**src/rtl/mem_stage_access_ctrl.sv**
```systemverilog
// MEM stage access controller: runs the data-memory req/ack transaction,
// stalls the pipeline while busy and emits a registered writeback bundle.
module mem_stage_access_ctrl #(
  parameter int DATA_W  = 32,
  parameter int REG_W   = 4,
  parameter int TIMEOUT = 15
) (
  input  logic              clk,
  input  logic              rst,
  input  logic              in_valid,
  input  logic              in_wmem,
  input  logic              in_rmem,
  input  logic              in_wreg,
  input  logic [REG_W-1:0]  in_dest,
  input  logic [DATA_W-1:0] in_addr,
  input  logic [DATA_W-1:0] in_wdata,
  output logic              stall,
  output logic              mem_req,
  output logic              mem_we,
  output logic [DATA_W-1:0] mem_addr,
  output logic [DATA_W-1:0] mem_wdata,
  input  logic              mem_ack,
  input  logic [DATA_W-1:0] mem_rdata,
  output logic              wb_valid,
  output logic              wb_wreg,
  output logic [REG_W-1:0]  wb_dest,
  output logic [DATA_W-1:0] wb_data,
  output logic              err
);

  localparam int CW = $clog2(TIMEOUT + 1);

  typedef enum logic {
    IDLE,
    REQ
  } state_e;

  state_e            state_q, state_d;
  logic [CW-1:0]     cnt_q, cnt_d;
  logic              we_q, we_d;
  logic [DATA_W-1:0] addr_q, addr_d;
  logic [DATA_W-1:0] wdata_q, wdata_d;
  logic              lwreg_q, lwreg_d;
  logic [REG_W-1:0]  ldest_q, ldest_d;
  logic              wbv_q, wbv_d;
  logic              wbw_q, wbw_d;
  logic [REG_W-1:0]  wbd_q, wbd_d;
  logic [DATA_W-1:0] wbx_q, wbx_d;
  logic              err_q, err_d;

  logic              op_mem;
  logic              op_ill;
  logic              op_alu;
  logic [CW-1:0]     cnt_inc;

  assign op_mem  = in_wmem ^ in_rmem;
  assign op_ill  = in_wmem & in_rmem;
  assign op_alu  = ~(in_wmem | in_rmem);
  assign cnt_inc = cnt_q + CW'(1);

  // Next-state and writeback bundle computation
  always_comb begin
    state_d = state_q;
    cnt_d   = cnt_q;
    we_d    = we_q;
    addr_d  = addr_q;
    wdata_d = wdata_q;
    lwreg_d = lwreg_q;
    ldest_d = ldest_q;
    wbv_d   = 1'b0;
    wbw_d   = wbw_q;
    wbd_d   = wbd_q;
    wbx_d   = wbx_q;
    err_d   = err_q;
    unique case (state_q)
      IDLE: begin
        if (in_valid) begin
          unique case (1'b1)
            op_mem: begin
              state_d = REQ;
              cnt_d   = '0;
              we_d    = in_wmem;
              addr_d  = in_addr;
              wdata_d = in_wdata;
              lwreg_d = in_wreg;
              ldest_d = in_dest;
            end
            op_ill: begin
              err_d = 1'b1;
              wbv_d = 1'b1;
              wbw_d = 1'b0;
              wbd_d = in_dest;
              wbx_d = in_addr;
            end
            op_alu: begin
              wbv_d = 1'b1;
              wbw_d = in_wreg;
              wbd_d = in_dest;
              wbx_d = in_addr;
            end
            default: ;
          endcase
        end
      end
      REQ: begin
        cnt_d = cnt_inc;
        if (mem_ack) begin
          state_d = IDLE;
          wbv_d   = 1'b1;
          wbd_d   = ldest_q;
          if (we_q) begin
            wbw_d = 1'b0;
            wbx_d = addr_q;
          end else begin
            wbw_d = lwreg_q;
            wbx_d = mem_rdata;
          end
        end else if (cnt_inc == CW'(TIMEOUT)) begin
          state_d = IDLE;
          err_d   = 1'b1;
          wbv_d   = 1'b1;
          wbw_d   = 1'b0;
          wbd_d   = ldest_q;
          wbx_d   = addr_q;
        end
      end
      default: state_d = IDLE;
    endcase
  end

  // State and output registers
  always_ff @(posedge clk or negedge rst) begin
    if (!rst) begin
      state_q <= IDLE;
      cnt_q   <= '0;
      we_q    <= 1'b0;
      addr_q  <= '0;
      wdata_q <= '0;
      lwreg_q <= 1'b0;
      ldest_q <= '0;
      wbv_q   <= 1'b0;
      wbw_q   <= 1'b0;
      wbd_q   <= '0;
      wbx_q   <= '0;
      err_q   <= 1'b0;
    end else begin
      state_q <= state_d;
      cnt_q   <= cnt_d;
      we_q    <= we_d;
      addr_q  <= addr_d;
      wdata_q <= wdata_d;
      lwreg_q <= lwreg_d;
      ldest_q <= ldest_d;
      wbv_q   <= wbv_d;
      wbw_q   <= wbw_d;
      wbd_q   <= wbd_d;
      wbx_q   <= wbx_d;
      err_q   <= err_d;
    end
  end

  assign stall     = (state_q == REQ);
  assign mem_req   = (state_q == REQ);
  assign mem_we    = we_q;
  assign mem_addr  = addr_q;
  assign mem_wdata = wdata_q;
  assign wb_valid  = wbv_q;
  assign wb_wreg   = wbw_q;
  assign wb_dest   = wbd_q;
  assign wb_data   = wbx_q;
  assign err       = err_q;

endmodule

```
**config.mk**
```make
export PLATFORM = asap7
export DESIGN_NAME = mem_stage_access_ctrl
export DESIGN_NICKNAME = d
export VERILOG_FILES = /design/src/rtl/mem_stage_access_ctrl.sv
export SDC_FILE = /design/constraint.sdc
export NUM_CORES = 1
export LEC_CHECK = 0
export BUFFER_PORTS_ARGS = -buffer_cell BUFx2_ASAP7_75t_R
export CAP_MARGIN = 5
export CORE_ASPECT_RATIO = 0.6
export CORE_MARGIN = 1
export CORE_UTILIZATION = 45
export CORNER = TC
export CTS_CLUSTER_DIAMETER = 25
export DETAILED_ROUTE_END_ITERATION = 8
export GPL_TIMING_DRIVEN = 0
export PLACE_DENSITY = 0.76
export SYNTH_ARGS = -nofsm -noshare
export SYNTH_HDL_FRONTEND = slang
export SYNTH_SLANG_ARGS = --single-unit
```
**constraint.sdc**
```tcl
# times in ps, capacitances in fF
create_clock -name clk -period 350 [get_ports clk]
set_input_delay 52.5 -clock clk [delete_from_list [all_inputs] [get_ports clk]]
set_output_delay 52.5 -clock clk [all_outputs]
set_load 0.5 [all_outputs]
```
**asap7_excerpts/config.mk**
```make
# Some lines of asap7/config.mk
# The design's config.mk overrides what is set with ?=.
export DONT_USE_CELLS          = *x1p*_ASAP7* *xp*_ASAP7*
export DONT_USE_CELLS          += SDF* ICG*
export MIN_ROUTING_LAYER       ?= M2
export MIN_CLK_ROUTING_LAYER   ?= M4
export MAX_ROUTING_LAYER       ?= M7
```
**asap7_excerpts/tech.lef**
```lef
# Some lines of asap7/lef/asap7_tech_1x_201209.lef
LAYER M2
  TYPE ROUTING ;
  DIRECTION HORIZONTAL ;
  WIDTH 0.018 ;
  PITCH 0.045 0.036 ;
END M2
LAYER M3
  TYPE ROUTING ;
  DIRECTION VERTICAL ;
  PITCH 0.036 ;
  WIDTH 0.018 ;
END M3
LAYER M4
  TYPE ROUTING ;
  DIRECTION HORIZONTAL ;
  PITCH 0.048 ;
  WIDTH 0.024 ;
END M4
LAYER M5
  TYPE ROUTING ;
  DIRECTION VERTICAL ;
  PITCH 0.048 ;
  WIDTH 0.024 ;
END M5
LAYER M6
  TYPE ROUTING ;
  DIRECTION HORIZONTAL ;
  PITCH 0.064 ;
  WIDTH 0.032 ;
END M6
LAYER M7
  TYPE ROUTING ;
  DIRECTION VERTICAL ;
  PITCH 0.064 ;
  WIDTH 0.032 ;
  TYPE ROUTING ;
  DIRECTION VERTICAL ;
END M7
# Some lines of asap7/lef/asap7sc7p5t_28_R_1x_220121a.lef
SITE asap7sc7p5t
  CLASS CORE ;
  SIZE 0.054 BY 0.270 ;
END asap7sc7p5t
```
**asap7_excerpts/setRC.tcl**
```tcl
# Some lines of asap7/setRC.tcl
# Resistance in kohm and capacitance in fF, per um of wire. Final timing uses extracted values instead.
set_layer_rc -layer M2 -resistance 4.62311E-02 -capacitance 1.84542E-01
set_layer_rc -layer M3 -resistance 3.63251E-02 -capacitance 1.53955E-01
set_layer_rc -layer M4 -resistance 2.03083E-02 -capacitance 1.89434E-01
set_layer_rc -layer M5 -resistance 1.93005E-02 -capacitance 1.71593E-01
set_layer_rc -layer M6 -resistance 1.18619E-02 -capacitance 1.76146E-01
set_layer_rc -layer M7 -resistance 1.25311E-02 -capacitance 1.47030E-01
set_wire_rc -signal -resistance 3.23151E-02 -capacitance 1.73323E-01
set_wire_rc -clock -resistance 5.13971E-02 -capacitance 1.44549E-01
```
**asap7_excerpts/cells.lib**
```liberty
/* Excerpt of the cell library that the flow read, with its values unchanged. Cells: for some kinds
   of gate, the type with the most total area after synthesis of the first run. Some cells of the
   worst setup path after layout of the first run are included. Delay tables are given for some arcs
   of that path, cut to the rows and columns near its slews and loads. Further tables are examples,
   with their first few index points only. Units and nominal conditions, the same in each file, are
   given once. Other cells, attributes and tables are omitted. */
/* asap7/lib/NLDM/asap7sc7p5t_AO_RVT_TT_nldm_211120.lib.gz */
library (asap7sc7p5t_AO_RVT_TT_nldm_211120) {
  delay_model : table_lookup;
  capacitive_load_unit (1,ff);
  leakage_power_unit : "1pW";
  time_unit : "1ps";
  voltage_unit : "1V";
  nom_temperature : 25;
  nom_voltage : 0.7;
  operating_conditions (PVT_0P7V_25C) {
    process : 1;
    temperature : 25;
    voltage : 0.7;
  }
  cell (AO21x1_ASAP7_75t_R) {
    area : 0.08748;
    leakage_power () {
      value : 121.333;
    }
    pin (Y) {
      direction : output;
      function : "(A1 * A2) + (B)";
    }
    pin (A1) {
      direction : input;
      capacitance : 0.556025;
    }
    pin (A2) {
      direction : input;
      capacitance : 0.57002;
    }
    pin (B) {
      direction : input;
      capacitance : 0.570737;
    }
  }
}
/* asap7/lib/NLDM/asap7sc7p5t_INVBUF_RVT_TT_nldm_220122.lib.gz */
library (asap7sc7p5t_INVBUF_RVT_TT_nldm_211120) {
  lu_table_template (delay_template_7x7_x1) {
    variable_1 : input_net_transition;
    variable_2 : total_output_net_capacitance;
  }
  power_lut_template (power_template_7x7_x1) {
    variable_1 : input_transition_time;
    variable_2 : total_output_net_capacitance;
  }
  cell (BUFx2_ASAP7_75t_R) {
    area : 0.0729;
    pin (Y) {
      direction : output;
      function : "A";
      timing () {
        related_pin : "A";
        timing_sense : positive_unate;
        timing_type : combinational;
        cell_rise (delay_template_7x7_x1) {
          index_1 ("5, 10, 20, 40");
          index_2 ("1.44, 2.88");
          values ( \
            "17.1391, 20.4947", \
            "18.9382, 22.2233", \
            "22.2077, 25.515", \
            "27.6291, 31.04" \
          );
        }
      }
    }
    pin (A) {
      direction : input;
      capacitance : 0.534279;
    }
  }
  cell (BUFx3_ASAP7_75t_R) {
    area : 0.08748;
    pin (Y) {
      direction : output;
      function : "A";
      timing () {
        related_pin : "A";
        timing_sense : positive_unate;
        timing_type : combinational;
        cell_rise (delay_template_7x7_x1) {
          index_1 ("10, 20, 40, 80");
          index_2 ("5.76, 11.52");
          values ( \
            "23.7218, 31.6066", \
            "26.961, 34.7612", \
            "32.3295, 40.228", \
            "39.5581, 47.4627" \
          );
        }
      }
    }
    pin (A) {
      direction : input;
      capacitance : 0.62959;
    }
  }
  cell (BUFx4f_ASAP7_75t_R) {
    area : 0.11664;
    pin (Y) {
      direction : output;
      function : "A";
      timing () {
        related_pin : "A";
        timing_sense : positive_unate;
        timing_type : combinational;
        cell_rise (delay_template_7x7_x1) {
          index_1 ("20, 40, 80");
          index_2 ("5.76, 11.52");
          values ( \
            "24.7324, 30.7449", \
            "29.9432, 36.0322", \
            "37.0291, 43.1207" \
          );
        }
      }
    }
    pin (A) {
      direction : input;
      capacitance : 1.00419;
    }
  }
  cell (INVx1_ASAP7_75t_R) {
    area : 0.04374;
    leakage_power () {
      value : 51.1588;
    }
    pin (Y) {
      direction : output;
      function : "!A";
      timing () {
        related_pin : "A";
        timing_sense : negative_unate;
        timing_type : combinational;
        cell_rise (delay_template_7x7_x1) {
          index_1 ("10, 20, 40, 80");
          index_2 ("0.72, 1.44, 2.88, 5.76");
          values ( \
            "8.69936, 11.6159, 17.3129, 28.738", \
            "11.5932, 15.2686, 21.1646, 32.4575", \
            "15.6899, 20.6986, 28.2361, 39.9619", \
            "21.0838, 28.1233, 38.7407, 54.3196" \
          );
        }
      }
      internal_power () {
        related_pin : "A";
        rise_power (power_template_7x7_x1) {
          index_1 ("5, 10");
          index_2 ("0.72, 1.44");
          values ( \
            "0.121576, 0.124757", \
            "0.116237, 0.119238" \
          );
        }
      }
    }
    pin (A) {
      direction : input;
      capacitance : 0.619928;
    }
  }
}
/* asap7/lib/NLDM/asap7sc7p5t_SEQ_RVT_TT_nldm_220123.lib */
library (asap7sc7p5t_SEQ_RVT_TT_nldm_220123) {
  lu_table_template (delay_template_7x7) {
    variable_1 : input_net_transition;
    variable_2 : total_output_net_capacitance;
  }
  power_lut_template (passive_power_template_7x1) {
    variable_1 : input_transition_time;
  }
  cell (DFFASRHQNx1_ASAP7_75t_R) {
    area : 0.37908;
    leakage_power () {
      value : 288.555;
    }
    pin (QN) {
      direction : output;
      function : "IQN";
      timing () {
        related_pin : "CLK";
        timing_sense : non_unate;
        timing_type : rising_edge;
        cell_fall (delay_template_7x7) {
          index_1 ("10, 20");
          index_2 ("2.88, 5.76, 11.52");
          values ( \
            "68.9454, 82.3745, 103.994", \
            "72.3062, 85.7377, 107.359" \
          );
        }
      }
    }
    pin (CLK) {
      direction : input;
      capacitance : 0.462899;
      internal_power () {
        when : "(!D * !RESETN * !SETN * !QN)";
        rise_power (passive_power_template_7x1) {
          index_1 ("5, 10, 20");
          values ( \
            "0.267014, 0.264108, 0.259228" \
          );
        }
      }
    }
    pin (D) {
      direction : input;
      capacitance : 0.561679;
    }
    pin (RESETN) {
      direction : input;
      capacitance : 0.73979;
    }
    pin (SETN) {
      direction : input;
      capacitance : 1.07945;
    }
    ff (IQN,IQNN) {
      clear : "!SETN";
      clocked_on : "CLK";
      next_state : "!D";
      preset : "!RESETN";
    }
  }
}
```
* Yosys cells after proc, flatten, opt, wreduce, memory -nomap -nowiden *
Cells that the tools add are included.

storage, ports and cells
  flip-flop bits (word level) = 114
  bits of input ports = 107
  output and inout bits = 106
  word-level logic and storage cells = 68

cells by class
  add/subtract/negate cells = 1
  eq/ne operators = 9
  multiplexer cells = 35
  bitwise logic cells = 5
  reductions and logical operators = 6

operators by type and width
  kind                 count
  $mux 32              5
  $pmux 32 s2          1
  $mux 4               6
  $mux 1               16
  $pmux 4 s2           2
  $ne 2x2->1 const B   5
  $pmux 1 s2           5
  $reduce_and 3->1     3
  $add 4x1->4 const B  1
  $eq 4x4->1 const B   1
  $reduce_and 4->1     1
  $ne 3x2->1 const B   1
  $ne 3x3->1 const B   1
  $ne 2x1->1 const B   1
  $not 1->1            2
  $reduce_and 2->1     1
  $reduce_or 2->1      1
  $and 1x1->1          1
  $or 1x1->1           1
  $xor 1x1->1          1

* Longest topological paths before layout *
Gate-level depths: netlist of the first run.

  word-level depth = 6
  mapped depth = 7
  gate-level depth less buffers = 4

* Worst setup path before layout of the first run *
Ideal clock, no wire load.

  path type = reg-to-reg
  start = register state_q, in the netlist mem_req
  end = register wbx_q[26], in the netlist wb_data[26]
  library setup time = 28.6 ps
  arrival time = 221.7 ps
  data required time = 321.4 ps
  path slack = 99.7 ps
  cell stages (with the launch flop) = 8
  buffers on the path = 3
  clock period less this slack = 250.3 ps
  cell sequence = DFFASRHQNx1 -> BUFx4f -> NAND2x1 -> NOR2x2 -> BUFx6f -> BUFx3 -> OR3x1 -> OAI21x1

between the ends
  cells in the longest elaborated chain, start to end = 3
  elaborated cells between the ends (all ways) = 6
  those cells by class = eq/ne (3); mux (1); bitwise (1); reduce/logical (1)

RTL lines
  item                        RTL line  text
  start: declaration          38        state_e state_q, state_d;
  start signal: assignment    147       state_q <= state_d;
  $not 1->1 (no line)         --
  $ne 2x2->1 (no line)        --
  $reduce_and 3->1 (no line)  --
  end signal: assignment      157       wbx_q <= wbx_d;
  end: declaration            48        logic [DATA_W-1:0] wbx_q, wbx_d;

Several ways; a longest one is shown, not always the timed one.
A chain may end at the register's enable or synchronous reset.

* Worst setup path in the final report of the first run *
  start = register state_q, in the netlist mem_req
  end = output stall

RTL lines
  item              RTL line  text
  end: declaration  17        output logic stall,

No word-level cell between the ends.

* Cells and area after synthesis of the first run, for the excerpt's cell types *
cells by type
  cell type         count  area (um^2)
  DFFASRHQNx1       114    43.215
  INVx1             174    7.611
  AO21x1            74     6.474
  BUFx2             24     1.750
  BUFx3             10     0.875
  BUFx4f            4      0.467
  other types (24)  282    29.102
  total             682    89.492

* Slew, load and delay along the final worst setup path of the first run *
With extracted wires. A load is pins plus wire; the timer also models wire resistance, so a delay can differ from the table's value at that load.

start of the path
  path type = reg-to-output
  launch clock arrival = 82.8 ps

arc by arc
  cell type    timing arc  edge in and out  input wire delay (ps)  input slew (ps)  output load (fF)  arc delay (ps)
  DFFASRHQNx1  CLK to QN   rise to fall     0.0                    14.0             2.90              70.3
  INVx1        A to Y      fall to rise     0.2                    38.5             2.27              24.5
  BUFx3        A to Y      rise to rise     0.2                    29.5             9.33              33.5
  BUFx4f       A to Y      rise to rise     1.6                    33.8             8.89              31.2
  BUFx2        A to Y      rise to rise     1.3                    25.3             0.58              21.6
  BUFx2        A to Y      rise to rise     0.0                    7.5              0.62              16.1

at the end point
  arrival time = 283.5 ps
  data required time = 297.5 ps
  path slack = 14.0 ps

==> results.py, run 1 <==
metrics = {
    "outcome": {
        "run_status": "completed",
    },
    "logic_synthesis": {
        "async_flop_share_pct": 100,
        "yosysTopAreaCellShare_pct": 48.3,
        "syn_inst": 682,
        "ys_types": 30,
        "syn_avg_cell_area_um2": 0.131,
        "synth_top_cell_by_area": "DFFASRHQNx1",
        "synth_seq_cells": 114,
        "syn_area_um2": 89.5,
        "yosys_warnings": 1,
        "ys.flop_type": "DFFASRHQNx1",
        "synthTopCellsByArea": "DFFASRHQNx1 48%, INVx1 8.5%, AO21x1 7.2%",
        "synth_seq_area_share_pct": 48.3,
    },
    "placement": {
        "dp_hpwl_um": 1730,
        "place_congestion": 0.572,
        "dpl.cell_count": 1087,
        "io_buffers": 210,
    },
    "timing": {
        "slew_violations": 0,
        "rsz0062_at_grt": "no",
        "slew_headroom_pct": 68.8,
        "hold_viol_final": 0,
        "fin_setup_tns_ps": 0,
        "finalCriticalPeriod_ps": 336,
        "worst_pin_slew_ps": 99.7,
        "period_share_pct": 96.0,
        "fmax_mhz": 2980,
        "clock_skew_ps": 5.26,
        "setup_viol": 0,
    },
    "critical_path": {
        "crit_family": "buffers and inverters",
        "worstSetupPathType": "register to primary output",
        "crit_top_cell": "BUFx2",
        "slowest_stage": "DFFASRHQNx1",
        "critPathMaxFanout": 11,
        "worstPathCellList": "INVx1, BUFx3, BUFx4f, BUFx2, BUFx2",
        "arrival_ps": 284,
        "worstPathRequired_ps": 298,
        "cp-start-kind": "register",
        "cp_slowest_stage_delay_ps": 70,
        "cp-end-kind": "primary output",
        "timing.critical_path.buf_inv": 5,
    },
    "power": {
        "power_density_nw_per_um2": 18600,
        "peakVddDrop_mv": 5.30,
        "power_leakage_uw": 0.0878,
    },
    "cts": {
        "clock_latency_ps": 83,
        "cts_sinks": 114,
        "cts_tree": "done",
        "cts_buffers": 17,
        "root_buffer": "BUFx4",
        "path_clk_slew_ps": 14,
        "clk_path_buf_depth": 2,
        "ctsHtreeMaxLevel": 4,
    },
    "final_layout": {
        "final_util_pct": 60.7,
        "register_area_um2": 43.2,
        "final_common_cell": "BUFx2",
        "area_growth_pct": 32.9,
        "num_antenna_cells": 0,
        "nets": 1143,
        "fillCellCount": 1101,
        "drive_above_1_share_pct": 45.3,
        "final_cell_mix": "243 x BUFx2, 174 x INVx1, 114 x DFFASRHQNx1, 114 x TIEHIx1, 74 x AO21x1",
        "multi_input_area_um2": 33.8,
        "instances_no_fill": 1128,
    },
    "die": {
        "pin_count": 213,
        "coreArea_um2": 196,
        "dieHeight_um": 12.9,
        "initial_core_util_pct": 45.7,
        "die-area_um2": 261,
        "die_w_um": 20.2,
        "row_count": 40,
    },
    "detailed_routing": {
        "drc": 0,
        "via_count": 7370,
        "routed_wl_um": 2290,
        "drt_first_iter_violations": 138,
        "avgViaCountPerCell": 6.53,
        "wire_per_inst_um": 2.03,
        "drtPass1Iterations": 4,
        "ant_nets": 0,
    },
    "hold_path": {
        "hold_class": "input pin to register",
    },
    "global_route": {
        "grt_max_degree": 44,
        "track_usage_pct": 10.6,
        "overflow": 0,
        "grt_pass1_vias": 6831,
        "grt_pass1_wl_um": 3460,
    },
    "flow_run": {
        "maxCapViolCount": 0,
    },
}
[cell usage after synthesis (2+ instances only)]
library cell and instances:
BUFx6f 8, OA21x2 8, BUFx4f 4, AOI21x1 5, AND3x1 3, NAND2x1 10
AO21x2 61, DFFASRHQNx1 114, OA211x2 33, OR2x2 2, OR3x1 35, BUFx3 10
BUFx12f 2, OAI21x1 33, AND2x2 64, AO21x1 74, INVx1 174, BUFx2 24
NOR2x1 7
[layer usage]
metal  routed length (um)  GRT usage (%)  vias up
M7                      0              0        -
M6                      0              0        0
M5                     87           2.89        0
M4                    358           5.33      129
M3                    925           17.8      633
M2                    915           26.7     3881
M1                      -              -     2727
[area by class of cell]
cell class                 count  share of cell area (%)
tap                           80                    1.96
sequential                   114                    36.3
buffer                        48                    4.03
multi-input combinational    345                    28.4
clock buffer                  25                    4.02
tie                          114                    4.19
clock inverter                 6                   0.404
inverter                     174                    6.40
timing repair buffer         222                    14.2
[cell families after synthesis]
kind of cell	Yosys count	synth area share [%]
compound gates	217	24.9
other cells	1	0.0489
xor+xnor	2	0.358
buf+inv	222	13.8
flops	114	48.3
simple gates	126	12.5
[timing repair]
action / 4_1_cts / 5_1_grt
endpoints found under the hold margin: 36 / 2
endpoints found under the setup margin: 0 / 1
resized for setup: 0 / 1
hold buffers: 9 / 1
setup buffers: 0 / 0
[flip-flops by register name (all words and copies together) (netlist names)]
signal and cells:
cnt_q 4, err 1, ldest_q 4, lwreg_q 1, mem_addr 32, mem_req 1
mem_wdata 32, mem_we 1, wb_data 32, wb_dest 4, wb_valid 1, wb_wreg 1
[worst paths after layout]
check	from	endpoint	slack (ps)	depth (start not counted)
max	mem_req	stall	14	5
min	in_addr[28]	wb_data[28]	6	4
max reg2reg	cnt_q[1]	wb_data[6]	80	6
min reg2reg	wb_dest[1]	wb_dest[1]	60	1
max in group asynchronous	rst	wb_data[19]	237	5
min in group asynchronous	rst	mem_wdata[16]	20	4
[metrics by stage]
step	area [um^2]	power [uW]	hold slack [ps]	worst slack, ps
6_report	119	2220	6.03	14.0
3_5_place_dp	113	1770	58.8	76.3
4_1_cts	119	2220	2.61	4.17
5_1_grt	119	2300	1.69	1.31
2_1_floorplan	94.4	1440	31.3	99.7
3_3_place_gp	112	1760	58.3	78.4
[tightest hold or removal path, delay by kind of cell]
kind | cells | cell delay [ps]
buffers and inverters | 2 | 23
AOI/OAI and AO/OA | 2 | 28
[report_power, final]
part / internal [uW] / leakage, uW / switching, uW
clock: 285 / 0.00758 / 164
combinational: 555 / 0.0608 / 451
sequential: 653 / 0.0195 / 108
total: 1490 / 0.0878 / 723
No activity file was read; power rests on OpenSTA's default activity.
==> run 2, diff against run 1 <==
Settings changed: RECOVER_POWER set to 25.
==> results.py, run 2 (synthesis results as in run 1) <==
metrics = {
    "outcome": {
        "run_status": "completed",
    },
    "global_route": {
        "track_usage_pct": 10.6,
        "grt_pass1_wl_um": 3460,
        "grt_max_degree": 44,
        "overflow": 0,
        "grt_pass1_vias": 6831,
    },
    "timing": {
        "hold_viol_final": 0,
        "clock_skew_ps": 4.50,
        "fmax_mhz": 2980,
        "rsz0062_at_grt": "no",
        "finalCriticalPeriod_ps": 335,
        "period_share_pct": 95.8,
        "setup_viol": 0,
        "slew_violations": 0,
        "slew_headroom_pct": 30.3,
        "worst_pin_slew_ps": 223,
        "fin_setup_tns_ps": 0,
    },
    "critical_path": {
        "worstPathRequired_ps": 298,
        "cp-end-kind": "primary output",
        "crit_family": "buffers and inverters",
        "cp_slowest_stage_delay_ps": 70,
        "slowest_stage": "DFFASRHQNx1",
        "timing.critical_path.buf_inv": 5,
        "crit_top_cell": "BUFx2",
        "critPathMaxFanout": 11,
        "cp-start-kind": "register",
        "worstSetupPathType": "register to primary output",
        "arrival_ps": 283,
        "worstPathCellList": "INVx1, BUFx3, BUFx4f, BUFx2, BUFx2",
    },
    "detailed_routing": {
        "via_count": 7420,
        "routed_wl_um": 2290,
        "avgViaCountPerCell": 6.58,
        "drc": 0,
        "wire_per_inst_um": 2.03,
        "ant_nets": 0,
        "drtPass1Iterations": 4,
        "drt_first_iter_violations": 143,
    },
    "final_layout": {
        "final_common_cell": "BUFx2",
        "nets": 1143,
        "area_growth_pct": 32.1,
        "instances_no_fill": 1128,
        "final_cell_mix": "246 x BUFx2, 174 x INVx1, 114 x DFFASRHQNx1, 114 x TIEHIx1, 74 x AO21x1",
        "final_util_pct": 60.3,
        "drive_above_1_share_pct": 45.3,
        "num_antenna_cells": 0,
    },
    "placement": {
        "dpl.cell_count": 1087,
        "io_buffers": 210,
        "dp_hpwl_um": 1730,
        "place_congestion": 0.572,
    },
    "flow_run": {
        "maxCapViolCount": 0,
    },
    "power": {
        "p_clk_share_pct": 20.3,
        "peakVddDrop_mv": 5.30,
        "p_seq_share_pct": 34.4,
        "p_comb_share_pct": 45.3,
        "p_switching_uw": 723,
        "power_leakage_uw": 0.0865,
        "p_int_uw": 1490,
        "switching_share_pct": 32.7,
        "power_density_nw_per_um2": 18700,
        "finalPower_uw": 2210,
    },
    "cts": {
        "cts_tree": "done",
        "root_buffer": "BUFx4",
        "clk_path_buf_depth": 2,
        "cts_buffers": 17,
        "ctsHtreeMaxLevel": 4,
        "postCtsSetupRepairBufs": 0,
        "path_clk_slew_ps": 15,
        "clock_latency_ps": 82,
        "cts_sinks": 114,
    },
    "die": {
        "die_w_um": 20.2,
        "die-area_um2": 261,
        "initial_core_util_pct": 45.7,
        "pin_count": 213,
        "coreArea_um2": 196,
        "row_count": 40,
        "dieHeight_um": 12.9,
    },
    "hold_path": {
        "hold_class": "input pin to register",
    },
}
## run 2: changes by cell type in the layout (fill, tap and decap cells not counted)
cell,delta
BUFx2,+3
BUFx3,-1
BUFx24,-2
## run 2: worst reg2reg max path, stage by stage, from the launching register on
cell and delay, ps:
DFFASRHQNx1 74, NOR2x1 20, AO32x1 42, BUFx3 33
BUFx3 32, OR3x1 37, OAI21x1 10
## run 2: layout make-up
cell class              count  area, um^2
well taps                  80        2.33
fillers                  1108        77.7
clock buffers              25        4.78
plain buffers              48        4.80
multi-input cells         345        33.8
clock inverters             6       0.481
inverters                 174        7.61
tie cells                 114        4.99
flip-flops and latches    114        43.2
repair buffers            222        16.2
## run 2: power by group through the flow
stage,sequential [uW],clock (uW),combinational (uW)
after CTS,760,451,1010
final,761,449,1000
after floorplan,750,0,694
after global placement,764,0,995
after detailed placement,766,0,1010
after global routing,770,465,1060
## run 2: per-layer routing
metal	global-route usage, %	wire length, um	vias to the layer above
M1	-	-	2727
M2	26.7	915	3920
M3	17.8	926	644
M4	5.33	357	129
M5	2.89	88	0
M6	0	0	0
M7	0	0	-
## run 2: worst paths after layout
path,start,end,slack (ps),depth (start not counted)
max reg2reg,cnt_q[1],wb_data[6],81,6
min reg2reg,wb_dest[1],wb_dest[1],60,1
max,mem_req,stall,15,5
min in group asynchronous,rst,mem_wdata[14],23,4
max in group asynchronous,rst,wb_data[19],184,5
min,in_addr[28],wb_data[28],6,4
## run 2: repair_timing
item,in CTS,in global routing
gates resized for setup,0,1
endpoints found under the hold margin,36,2
setup endpoints to repair,0,1
hold buffers,9,1
## run 2: per-stage QoR
step	worst slack (ps)	hold WS, ps	instance area, um^2
4_1_cts	4.17	2.61	119
3_3_place_gp	78.4	58.3	112
6_report	14.9	6.21	118
5_1_grt	1.31	1.69	118
2_1_floorplan	99.7	31.3	94.4
3_5_place_dp	76.3	58.8	113
==> run 3, diff against run 2 <==
Settings changed: CELL_PAD_IN_SITES_DETAIL_PLACEMENT set to 1, CELL_PAD_IN_SITES_GLOBAL_PLACEMENT set to 1, CORE_UTILIZATION 45 to 44, CTS_BUF_LIST set to BUFx16f_ASAP7_75t_R, GPL_TIMING_DRIVEN 0 to unset, PLACE_DENSITY 0.76 to 0.92.
==> results.py, run 3 (synthesis results as in run 1) <==
metrics = {
    "die": {
        "row_count": 40,
        "initial_core_util_pct": 45.1,
        "dieHeight_um": 13.0,
        "pin_count": 213,
        "coreArea_um2": 198,
        "die-area_um2": 266,
        "die_w_um": 20.4,
    },
    "power": {
        "power_density_nw_per_um2": 19900,
        "power_leakage_uw": 0.0840,
        "finalPower_uw": 2310,
        "peakVddDrop_mv": 6.66,
    },
    "outcome": {
        "run_status": "completed",
    },
    "cts": {
        "root_buffer": "BUFx16f",
        "cts_tree": "done",
        "cts_buffers": 17,
        "path_clk_slew_ps": 12,
        "clock_latency_ps": 59,
        "post_cts_resized": 0,
        "ctsHtreeMaxLevel": 4,
        "hold_buffers": 0,
        "postCtsSetupRepairBufs": 0,
        "cts_sinks": 114,
        "clk_path_buf_depth": 2,
    },
    "placement": {
        "dpl.cell_count": 1055,
        "dp_hpwl_um": 1730,
        "io_buffers": 212,
        "place_congestion": 0.554,
    },
    "timing": {
        "rsz0062_at_grt": "no",
        "slew_violations": 0,
        "clock_skew_ps": 6.03,
        "period_share_pct": 86.4,
        "finalCriticalPeriod_ps": 302,
        "hold_viol_final": 0,
        "fin_setup_tns_ps": 0,
        "fmax_mhz": 3310,
        "setup_viol": 0,
        "worst_pin_slew_ps": 243,
        "hold_slack_ps": 15.6,
        "slew_headroom_pct": 24.1,
    },
    "final_layout": {
        "drive_above_1_share_pct": 43.1,
        "num_antenna_cells": 0,
        "final_util_pct": 58.5,
        "area_growth_pct": 29.7,
        "nets": 1101,
        "final_common_cell": "BUFx2",
        "fillCellCount": 1546,
        "instances_no_fill": 1087,
        "final_cell_mix": "214 x BUFx2, 174 x INVx1, 114 x DFFASRHQNx1, 114 x TIEHIx1, 74 x AO21x1",
    },
    "critical_path": {
        "cp-end-kind": "primary output",
        "r2r_start": "mem_req",
        "rrSetupSlack_ps": 56,
        "worstPathCellList": "INVx1, BUFx6f, BUFx2",
        "worstPathRequired_ps": 298,
        "critPathMaxFanout": 29,
        "cp_slowest_stage_delay_ps": 68,
        "regToRegEndpoint": "wb_wreg",
        "cp-start-kind": "register",
        "arrival_ps": 250,
        "slowest_stage": "DFFASRHQNx1",
        "reg2reg_depth": 6,
        "worstSetupPathType": "register to primary output",
    },
    "detailed_routing": {
        "drc": 0,
        "ant_nets": 0,
        "drt_first_iter_violations": 204,
        "via_count": 7164,
        "avgViaCountPerCell": 6.59,
        "routed_wl_um": 2390,
        "wire_per_inst_um": 2.20,
        "drtPass1Iterations": 4,
    },
    "global_route": {
        "track_usage_pct": 11.0,
        "overflow": 0,
        "grt_max_degree": 74,
        "grt_pass1_wl_um": 3610,
        "grt_pass1_vias": 6867,
    },
    "hold_path": {
        "holdPathStages": 2,
        "worstHoldStart": "in_dest[3]",
        "holdPathEnd": "ldest_q[3]",
        "hold_class": "input pin to register",
    },
    "flow_run": {
        "maxCapViolCount": 0,
    },
}
[run 3: changes by cell type in the layout (fill, tap and decap cells not counted), moves of 3 or more]
cell     delta
BUFx10     -20
BUFx16f    +17
BUFx2      -32
BUFx3       -5
BUFx4f      -4
BUFx8       -3
INVx4       +3
INVx5       +4
[run 3: per-stage QoR]
step	instance area, um^2	worst slack [ps]
after floorplan	94.4	99.7
after global placement	109	64.9
after detailed placement	109	61.1
after CTS	116	46.7
after global routing	116	35.8
final	116	47.6
[run 3: worst max path at each step]
stage / depth (start not counted) / to / start / slack, ps
2_1_floorplan: 7 / wb_data[26] / mem_req / 100
3_3_place_gp: 6 / wb_wreg / mem_req / 65
3_5_place_dp: 6 / wb_wreg / mem_req / 61
4_1_cts: 3 / mem_req / mem_req / 47
5_1_grt: 3 / mem_req / mem_req / 36
6_report: 3 / mem_req / mem_req / 48
[run 3: final cells by class]
cell class                 instances  area, um^2  area share [%]
sequential                       114        43.2            37.2
clock buffer                      17        5.45            4.70
timing repair buffer             228        17.3            14.9
multi-input combinational        345        33.8            29.2
clock inverter                    15        1.36            1.17
tie                              114        4.99            4.30
tap                               80        2.33            2.01
inverter                         174        7.61            6.56
[run 3: critical path: cells and delay by family (launching register included)]
kind / cells / cell delay (ps)
buffers and inverters: 3 / 115
DFF: 1 / 68
[run 3: power breakdown]
group	leakage [uW]	internal [uW]	switching [uW]
registers	0.0195	654	111
logic	0.0542	526	448
clock network	0.0103	352	215
[run 3: metal layers]
layer | wire length (um) | vias to the layer above | GRT usage, %
M4 | 399 | 125 | 6.01
M5 | 113 | 0 | 3.88
M1 | - | 2644 | -
M3 | 1020 | 564 | 19.6
M6 | 0 | 0 | 0
M2 | 857 | 3831 | 25.0
M7 | 0 | - | 0
